[config.mk]
export PLATFORM = asap7
export DESIGN_NAME = irq_ctrl
export DESIGN_NICKNAME = d
export VERILOG_FILES = /design/src/rtl/irq_ctrl.sv
export SDC_FILE = /design/constraint.sdc
export NUM_CORES = 1
export LEC_CHECK = 0
export BUFFER_PORTS_ARGS = -buffer_cell BUFx3_ASAP7_75t_R
export CORE_UTILIZATION = 32
export CORNER = WC
export CTS_BUF_LIST = BUFx16f_ASAP7_75t_R
export CTS_CLUSTER_DIAMETER = 5
export CTS_CLUSTER_SIZE = 12
export DETAILED_ROUTE_END_ITERATION = 12
export PLACE_DENSITY = 0.83
export SYNTH_ARGS = -nofsm -noshare
export SYNTH_HDL_FRONTEND = slang
export SYNTH_SLANG_ARGS = --single-unit
[constraint.sdc]
# times in ps, capacitances in fF
create_clock -name clk_i -period 380 [get_ports clk_i]
set_input_delay 19 -clock clk_i [delete_from_list [all_inputs] [get_ports clk_i]]
set_output_delay 19 -clock clk_i [all_outputs]
set_load 5 [all_outputs]
[src/rtl/irq_ctrl.sv]
// Machine-mode interrupt controller: owns mstatus.MIE/MPIE and mie, builds mip,
// and offers the highest-priority enabled pending interrupt to the pipeline.
module irq_ctrl #(
   parameter int Xlen       = 64,
   parameter int SyncStages = 2
) (
   input  logic            clk_i,
   input  logic            rst_i,
   input  logic            msip_i,
   input  logic            mtip_i,
   input  logic            meip_i,
   input  logic            csr_we_i,
   input  logic [11:0]     csr_addr_i,
   input  logic [Xlen-1:0] csr_wdata_i,
   output logic [Xlen-1:0] csr_rdata_o,
   output logic            irq_req_o,
   output logic [Xlen-1:0] irq_cause_o,
   input  logic            irq_ack_i,
   input  logic            mret_i
);

   localparam logic [0:0]  ST_IDLE      = 1'b0;
   localparam logic [0:0]  ST_REQ       = 1'b1;
   localparam logic [11:0] ADDR_MSTATUS = 12'h300;
   localparam logic [11:0] ADDR_MIE     = 12'h304;
   localparam logic [11:0] ADDR_MIP     = 12'h344;
   localparam logic [11:0] IRQ_MASK     = 12'h888;

   logic [0:0]            state_q;
   logic [SyncStages-1:0] sync_q;
   logic                  meip_s;
   logic [11:0]           mip;
   logic [11:0]           mie_q;
   logic [11:0]           mie_d;
   logic [11:0]           pend;
   logic [11:0]           pend_nx;
   logic [11:0]           src_q;
   logic [11:0]           sel_hot;
   logic [3:0]            sel_code;
   logic                  mst_mie_q;
   logic                  mst_mpie_q;
   logic                  mst_mie_d;
   logic                  mst_mpie_d;
   logic                  take;
   logic                  withdraw;
   logic                  elig;
   logic [Xlen-1:0]       cause_q;
   logic                  unused_wdata;

   assign unused_wdata = ^csr_wdata_i[Xlen-1:12];

   always_ff @(posedge clk_i or posedge rst_i) begin
      if (rst_i) sync_q <= '0;
      else       sync_q <= {sync_q[SyncStages-2:0], meip_i};
   end

   assign meip_s  = sync_q[SyncStages-1];
   assign mip     = {meip_s, 3'b000, mtip_i, 3'b000, msip_i, 3'b000};
   assign mie_d   = (csr_we_i && csr_addr_i == ADDR_MIE) ? (csr_wdata_i[11:0] & IRQ_MASK) : mie_q;
   assign pend    = mip & mie_q;
   assign pend_nx = mip & mie_d;
   assign elig    = mst_mie_q & (|pend);
   assign take    = (state_q == ST_REQ) && irq_ack_i;

   always_comb begin
      sel_code = 4'd7;
      sel_hot  = 12'h080;
      if (pend[11]) begin
         sel_code = 4'd11;
         sel_hot  = 12'h800;
      end else if (pend[3]) begin
         sel_code = 4'd3;
         sel_hot  = 12'h008;
      end
   end

   // ack outranks mret, which outranks a CSR write of mstatus.
   always_comb begin
      mst_mie_d  = mst_mie_q;
      mst_mpie_d = mst_mpie_q;
      if (take) begin
         mst_mpie_d = mst_mie_q;
         mst_mie_d  = 1'b0;
      end else if (mret_i) begin
         mst_mie_d  = mst_mpie_q;
         mst_mpie_d = 1'b1;
      end else if (csr_we_i && csr_addr_i == ADDR_MSTATUS) begin
         mst_mie_d  = csr_wdata_i[3];
         mst_mpie_d = csr_wdata_i[7];
      end
   end

   // Withdraw looks at next-cycle enables so a disabling write drops the request one cycle later.
   assign withdraw = (state_q == ST_REQ) && !irq_ack_i && (!mst_mie_d || ((src_q & pend_nx) == 12'h000));

   always_ff @(posedge clk_i or posedge rst_i) begin
      if (rst_i) begin
         state_q    <= ST_IDLE;
         cause_q    <= '0;
         src_q      <= '0;
         mie_q      <= '0;
         mst_mie_q  <= 1'b0;
         mst_mpie_q <= 1'b0;
      end else begin
         mie_q      <= mie_d;
         mst_mie_q  <= mst_mie_d;
         mst_mpie_q <= mst_mpie_d;
         case (state_q)
            ST_IDLE: begin
               if (elig) begin
                  state_q <= ST_REQ;
                  cause_q <= {1'b1, {(Xlen-5){1'b0}}, sel_code};
                  src_q   <= sel_hot;
               end
            end
            ST_REQ: begin
               if (take || withdraw) state_q <= ST_IDLE;
            end
            default: state_q <= ST_IDLE;
         endcase
      end
   end

   assign irq_req_o   = (state_q == ST_REQ);
   assign irq_cause_o = cause_q;

   always_comb begin
      csr_rdata_o = '0;
      case (csr_addr_i)
         ADDR_MSTATUS: begin
            csr_rdata_o[3] = mst_mie_q;
            csr_rdata_o[7] = mst_mpie_q;
         end
         ADDR_MIE: csr_rdata_o[11:0] = mie_q;
         ADDR_MIP: csr_rdata_o[11:0] = mip;
         default:  ;
      endcase
   end

endmodule

==> summary.md, run 1 <==
| Metric | Value |
|---|---|
| Setup violators final | `0` |
| Final wirelength | `475 µm` |
| Period Utilization, post-route | `between 90% and 100%` |
| Crit-path max FO | `4` |
| Clk Latency, worst-skew pair | `49 ps` |
| Core ar. | `~66 µm²` |
| Max-slew violation count | `0` |
| Unrepaired setup endpoints after global routing | `false` |
| Worst rel slew slack | `48.7%` |
| Total CTS buffers | `3` |
| Routed wire length per instance | `1.45 µm` |
| Clock share of power | `roughly 30%` |
| Total clock sinks | `12` |
| Vias per std cell | `around 5` |
| Diodes inserted | `0` |
| Die Y | `~10 µm` |
| First DRT Iteration DRCs | `30` |
| Routability cong. | `0.533` |
| Initial Util | `32.6%` |
| Placed Cells | `322` |
| R2R Setup Slk | `20 ps` |
| Fin Hold WS | `a little under 7 ps` |
| I/O Pins | `213` |
| Max cap viols | `0` |
| Critical Path Source Type | `flip-flop` |
| Detailed placement HPWL | `425 µm` |
| Synth cell types | `28` |
| Cell count of the worst reg-to-reg path | `5` |
| Global Route Usage Sum | `5.16%` |
| First drt pass iteration count | `2` |
| Pre-CTS worst setup slack | `22.9 ps` |
| Area growth syn-to-layout | `10.2%` |
| Slowest cell on crit path | `DFFASRHQNx1` |
| Status | `completed` |
| Vias in the first global route | `1650` |
| Hold Crit Class | `in -> reg` |
| Sequential fraction of design power | `22.1%` |
| TNS Setup | `0 ps` |
| Lkg Pwr | `199 nW` |
| P_int | `0.107 mW` |
| Longest Clk Path Bufs | `2` |
| Seq cells post-synth | `12` |
| Worst-Margin Slew | `between 150 and 200 ps` |
| DRC | `0` |
| Synthesized area | `21.5 µm²` |
| Via count | `roughly 1600` |
| Filler Cells Inserted | `roughly 340` |
| Port Buf Inserts | `31` |
| CTS tree | `done` |
| Clk slew on worst S/H paths | `between 10 and 15 ps` |
| Share of layout cells above drive strength 1 | `20.9%` |
| Worst r2r dst | `irq_req_o` |
| First-pass GRT wire length | `686 µm` |
| Final net count | `353` |
| Delay of the slowest cell on the worst path | `97 ps` |
| Gr ovfl total | `0` |
| Pwr Total | `0.190 mW` |
| Crit Path Class | `reg -> reg` |
| WP data arrival | `399 ps` |
| Die Wd | `10.2 µm` |
| Switching Fraction | `43.4%` |
| Final Hold Viols | `0` |
| Critical Path End | `irq_req_o` |
| H-tree Lvls | `1` |
| Cell row count | `30` |
| Power Density | `7990 nW/µm²` |
| Seq/Total Area, Yosys | `21.1%` |
| Ys Warns | `1` |
| Fmax | `2780 MHz` |
| Post-Place Cell Area | `22.6 µm²` |
| Combinational Power Share | `47.7%` |
| Non-filler cells, final | `between 300 and 400` |
| Synthesized area per cell | `between 0.09 and 0.1 µm²` |
| Worst setup EP type | `flip-flop` |
| Post-route ant nets | `0` |
| Minimum clock period | `360 ps` |
| Psw | `just over 0.08 mW` |
| WP data required | `419 ps` |
| FF-to-FF Start | `sync_q[1]` |
| Largest net degree at the start of global routing | `13` |
| Setup crit start | `sync_q[1]` |
| Worst-path cell chain | `NOR2x1, AO221x1, AND2x2, OR4x1, OA211x2` |
| Max VDD drop | `2.24 mV` |
| Synth Instances | `225` |
| Final worst-path setup slack | `19.8 ps` |
| Fin area | `23.8 µm²` |
| CTS root buf | `BUFx16f` |
| Die area | `roughly 100 µm²` |
| Final Util | `36.0%` |
| Clk_skew | `1.70 ps` |
[layout make-up]
class                   count  area [µm²]  share of cell area (%)
clock buffers               3       0.962                    4.05
clock inverters             1      0.0583                   0.246
inverters                  21       0.919                    3.87
multi-input cells          63        6.66                    28.1
flip-flops and latches     12        4.55                    19.2
well taps                  60        1.75                    7.37
tie cells                 132        5.77                    24.3
repair buffers             36        3.08                    13.0
[routing by layer]
layer	routed length (µm)	up-vias	part of all wire (%)	global-route usage (%)
M7	0	-	0	0
M6	0	0	0	0
M5	73	0	15	4.46
M4	116	79	24	5.33
M3	162	227	34	7.36
M2	122	746	26	9.17
M1	-	564	-	-
[synth_stat cells (all sizes together)]
master,n,area share (%)
AO32,2,1.1
AND2,5,2.0
TIEHI,1,0.20
NAND2,7,2.8
OAI21,2,1.1
AO211,1,1.1
AND3,6,2.4
INV,21,4.3
AO221,1,0.68
DFFASRHQN,12,21
OR4,6,2.8
OA33,1,0.68
AO33,1,0.68
TIELO,1,0.20
AOI22,1,0.68
BUF,127,43
AND4,3,1.4
NOR3,1,0.74
OR5,2,1.1
OA22,1,0.68
OA21,4,1.9
NOR2,2,0.81
AO21,7,2.8
OA31,1,1.0
AND5,3,1.6
OR3,4,1.6
OA211,2,1.1
[how the worst min path moves through the flow]
stage                          from   endpoint  slack (ps)  cells past startpoint
CTS                 csr_wdata_i[11]  mie_q[11]           7                      2
global placement             meip_i  sync_q[0]          24                      1
finish              csr_wdata_i[11]  mie_q[11]           7                      2
floorplan                    meip_i  sync_q[0]         0.1                      0
detailed placement           meip_i  sync_q[0]          24                      1
global route        csr_wdata_i[11]  mie_q[11]           8                      2
[power groups by stage]
stage	clock, mW	combinational [mW]	sequential [mW]
floorplan	0	0.0948	0.0411
detailed placement	0	0.0888	0.0421
global route	0.0583	0.0939	0.0421
global placement	0	0.0881	0.0418
CTS	0.0577	0.0893	0.0417
finish	0.0574	0.0904	0.0419
[kinds of logic after synthesis]
kind of cell           synth area share (%)
other                                 0.406
AND/OR/NAND/NOR                        17.5
buffers and inverters                  47.6
AO/OA/AOI/OAI                          13.5
flip-flops                             21.1
[repair_timing]
action                                 4_1_cts  5_1_grt
endpoints found under the hold margin        1        0
hold buffers                                 2        0
setup buffers                                0        0
resized for setup                            0        0
[cells in the final DEF (no fill, tap or decap), types with 4 or more instances in the layout]
cell type    synthesis  routed
TIELOx1              1     120
NAND2x1              7       7
AND3x1               6       6
AND2x2               5       5
OA21x2               4       4
OR3x1                4       4
OR4x1                6       6
BUFx3                0      31
DFFASRHQNx1         12      12
BUFx2              126       5
INVx1               21      21
AO21x1               7       7
TIEHIx1              1      12
[registers in the layout, summed over array words and instances (netlist names)]
signal and cells:
mst_mie_q 1, mst_mpie_q 1, src_q 1, sync_q 2, irq_cause_o 3, irq_req_o 1
mie_q 3
[worst max-delay path: cells and delay by family (launching register included)]
family,cells,cell delay (ps)
AO/OA/AOI/OAI,2,116
AND/OR/NAND/NOR,3,137
flip-flops,1,97
Note: power is estimated with default switching activity, not from simulation.
==> inputs of run 2 (changes only) <==
--- a/config.mk
+++ b/config.mk
@@ -5,6 +5,7 @@
 export SDC_FILE = /design/constraint.sdc
 export NUM_CORES = 1
 export LEC_CHECK = 0
+export ABC_AREA = 1
 export BUFFER_PORTS_ARGS = -buffer_cell BUFx3_ASAP7_75t_R
 export CORE_UTILIZATION = 32
 export CORNER = WC
@@ -12,7 +13,7 @@
 export CTS_CLUSTER_DIAMETER = 5
 export CTS_CLUSTER_SIZE = 12
 export DETAILED_ROUTE_END_ITERATION = 12
-export PLACE_DENSITY = 0.83
+export PLACE_DENSITY = 0.82
 export SYNTH_ARGS = -nofsm -noshare
 export SYNTH_HDL_FRONTEND = slang
 export SYNTH_SLANG_ARGS = --single-unit
==> summary.md, run 2 <==
| Metric | Value |
|---|---|
| WP data required | `between 300 and 400 ps` |
| Diodes inserted | `0` |
| Final wirelength | `422 µm` |
| Largest net degree at the start of global routing | `13` |
| Vias per std cell | `approximately 4.3` |
| Fmax | `2880 MHz` |
| Worst-Margin Slew | `approximately 160 ps` |
| Lkg Pwr | `217 nW` |
| Routability cong. | `between 0.5 and 0.6` |
| Share of layout cells above drive strength 1 | `23.7%` |
| Routed wire length per instance | `1.29 µm` |
| Seq/Total Area, Yosys | `between 20% and 30%` |
| Clk_skew | `1.24 ps` |
| Total CTS buffers | `3` |
| Most used DFF post-synth | `DFFASRHQNx1` |
| Clk Latency, worst-skew pair | `slightly below 50 ps` |
| Post-route ant nets | `0` |
| Final Util | `between 30% and 40%` |
| Minimum clock period | `~350 ps` |
| Final net count | `351` |
| Power Density | `5220 nW/µm²` |
| Core ar. | `between 60 and 70 µm²` |
| Synth Instances | `~220` |
| Detailed placement HPWL | `398 µm` |
| Cell row count | `30` |
| Ys Warns | `1` |
| TNS Setup | `0 ps` |
| Sequential fraction of design power | `18.2%` |
| Crit-path max FO | `4` |
| Psw | `0.0554 mW` |
| First drt pass iteration count | `2` |
| First DRT Iteration DRCs | `3` |
| Synthesized area | `between 20 and 25 µm²` |
| Multi-input logic area | `7.54 µm²` |
| Vias in the first global route | `1522` |
| DRC | `0` |
| Worst rel slew slack | `51.0%` |
| Switching Fraction | `a little over two fifths` |
| Filler Cells Inserted | `349` |
| Unrepaired setup endpoints after global routing | `false` |
| Max VDD drop | `2.34 mV` |
| CTS root buf | `BUFx16f` |
| Gr ovfl total | `0` |
| Die area | `around 110 µm²` |
| Post-Place Cell Area | `23.4 µm²` |
| Post-CTS Setup Inserts | `0` |
| Commonest non-fill, non-tap cells in the layout | `120 x TIELOx1, 31 x BUFx3, 15 x INVx1` |
| Critical Path Source Type | `flip-flop` |
| Total clock sinks | `12` |
| Synth area leader | `BUFx2` |
| Synth cell types | `29` |
| Fin Hold WS | `7.17 ps` |
| Status | `completed` |
| Commonest cells post-synth | `124 x BUFx2, 15 x INVx1, 12 x DFFASRHQNx1, 12 x NAND2x1, 8 x NOR2x1` |
| Max-slew violation count | `0` |
| Top-count cell post-synth | `BUFx2` |
| H-tree Lvls | `1` |
| Hold Crit Class | `in -> reg` |
| Synthesized area per cell | `0.101 µm²` |
| Synth area leaders | `BUFx2 40%, DFFASRHQNx1 20%, NAND2x1 4.7%, NAND2x2 3.9%, NOR2x1 3.1%` |
| Initial Util | `33.4%` |
| Port Buf Inserts | `31` |
| Commonest non-fill, non-tap cell in the layout | `TIELOx1` |
| Area growth syn-to-layout | `9.19%` |
| Longest Clk Path Bufs | `2` |
| Top-area cell type share of the netlist area | `around 40%` |
| Worst setup EP type | `flip-flop` |
| Clock share of power | `44.2%` |
| Seq cells post-synth | `12` |
| Combinational Power Share | `37.6%` |
| Clk slew on worst S/H paths | `12 ps` |
| Via count | `1389` |
| First-pass GRT wire length | `659 µm` |
| Fin area | `24.6 µm²` |
| WP data arrival | `362 ps` |
| I/O Pins | `between 200 and 250` |
| Die Wd | `10.4 µm` |
| Synth async-reset ratio | `between 90% and 100%` |
| Setup violators final | `0` |
| Crit Path Class | `reg -> reg` |
| Period Utilization, post-route | `91.5%` |
| CTS tree | `done` |
| Sequential standard cell area | `4.55 µm²` |
| Global Route Usage Sum | `4.77%` |
| Final Hold Viols | `0` |
| Max cap viols | `0` |
| Die Y | `approximately 10 µm` |
| P_int | `about 0.073 mW` |
run 2: changes by cell type after synthesis, moves of 4 or more:
cell,before,now
INVx1,21,15
NAND2x2,0,6
NOR2x1,2,8
OR4x1,6,0
AND3x1,6,1
NAND2x1,7,12
INVx2,0,4
OAI21x1,2,6
OR3x1,4,0
run 2: cell families after synthesis:
kind of cell	share of synthesized area, %
AOI/OAI and AO/OA	10.6
buffers and inverters	46.0
and+or+nand+nor	22.9
DFF	20.2
other	0.388
run 2: worst paths after layout:
| kind | start | endpoint | slack [ps] | depth (start not counted) |
|---|---|---|---|---|
| max | mie_q[3] | src_q[3] | 32 | 8 |
| min in group asynchronous | rst_i | irq_cause_o[2] | 10 | 2 |
| min reg2reg | sync_q[0] | sync_q[1] | 68 | 1 |
| min | irq_ack_i | irq_req_o | 7 | 4 |
| max in group asynchronous | rst_i | mie_q[3] | 341 | 2 |
| max reg2reg | mie_q[3] | src_q[3] | 32 | 8 |
run 2: metal layers:
metal	global-route usage [%]	vias to the layer above	wire, µm
M1	-	510	-
M2	8.16	622	123
M3	8.24	172	171
M4	4.35	85	74
M5	3.09	0	52
M6	0	0	0
M7	0	-	0
run 2: cell type report:
class,count,share of cell area [%]
Multi-Input combinational cell,63,30.6
Timing Repair Buffer,33,11.6
Clock inverter,1,0.237
Sequential cell,12,18.5
Tie cell,132,23.5
Tap cell,60,7.11
Inverter,22,4.51
Clock buffer,3,3.91
run 2: critical path, cell delays in order, from the launching register on:
cell and delay (ps):
DFFASRHQNx1 95, INVx3 27, NAND2x2 19, NAND2x1 27
AO21x1 32, AND3x4 45, AND2x2 35, INVx2 12
OAI22x1 20
run 2: repair_timing:
action / CTS / global route
hold buffers: 2 / 0
endpoints found under the hold margin: 1 / 0
gates resized for setup: 0 / 0
run 2: power groups by stage:
stage / Sequential (mW) / Clock (mW) / Combinational [mW]
finish: 0.0234 / 0.0567 / 0.0483
CTS: 0.0234 / 0.0574 / 0.0474
detailed placement: 0.0237 / 0 / 0.0471
global placement: 0.0236 / 0 / 0.0470
global route: 0.0235 / 0.0587 / 0.0502
floorplan: 0.0236 / 0 / 0.0582
run 2: stage by stage:
stage	total power, mW	setup slack, ps	std cells
2_1_floorplan	0.0817	45.8	354
4_1_cts	0.128	31.1	326
3_3_place_gp	0.0706	36.4	320
3_5_place_dp	0.0708	30.4	320
5_1_grt	0.132	22.6	326
6_report	0.128	32.4	326
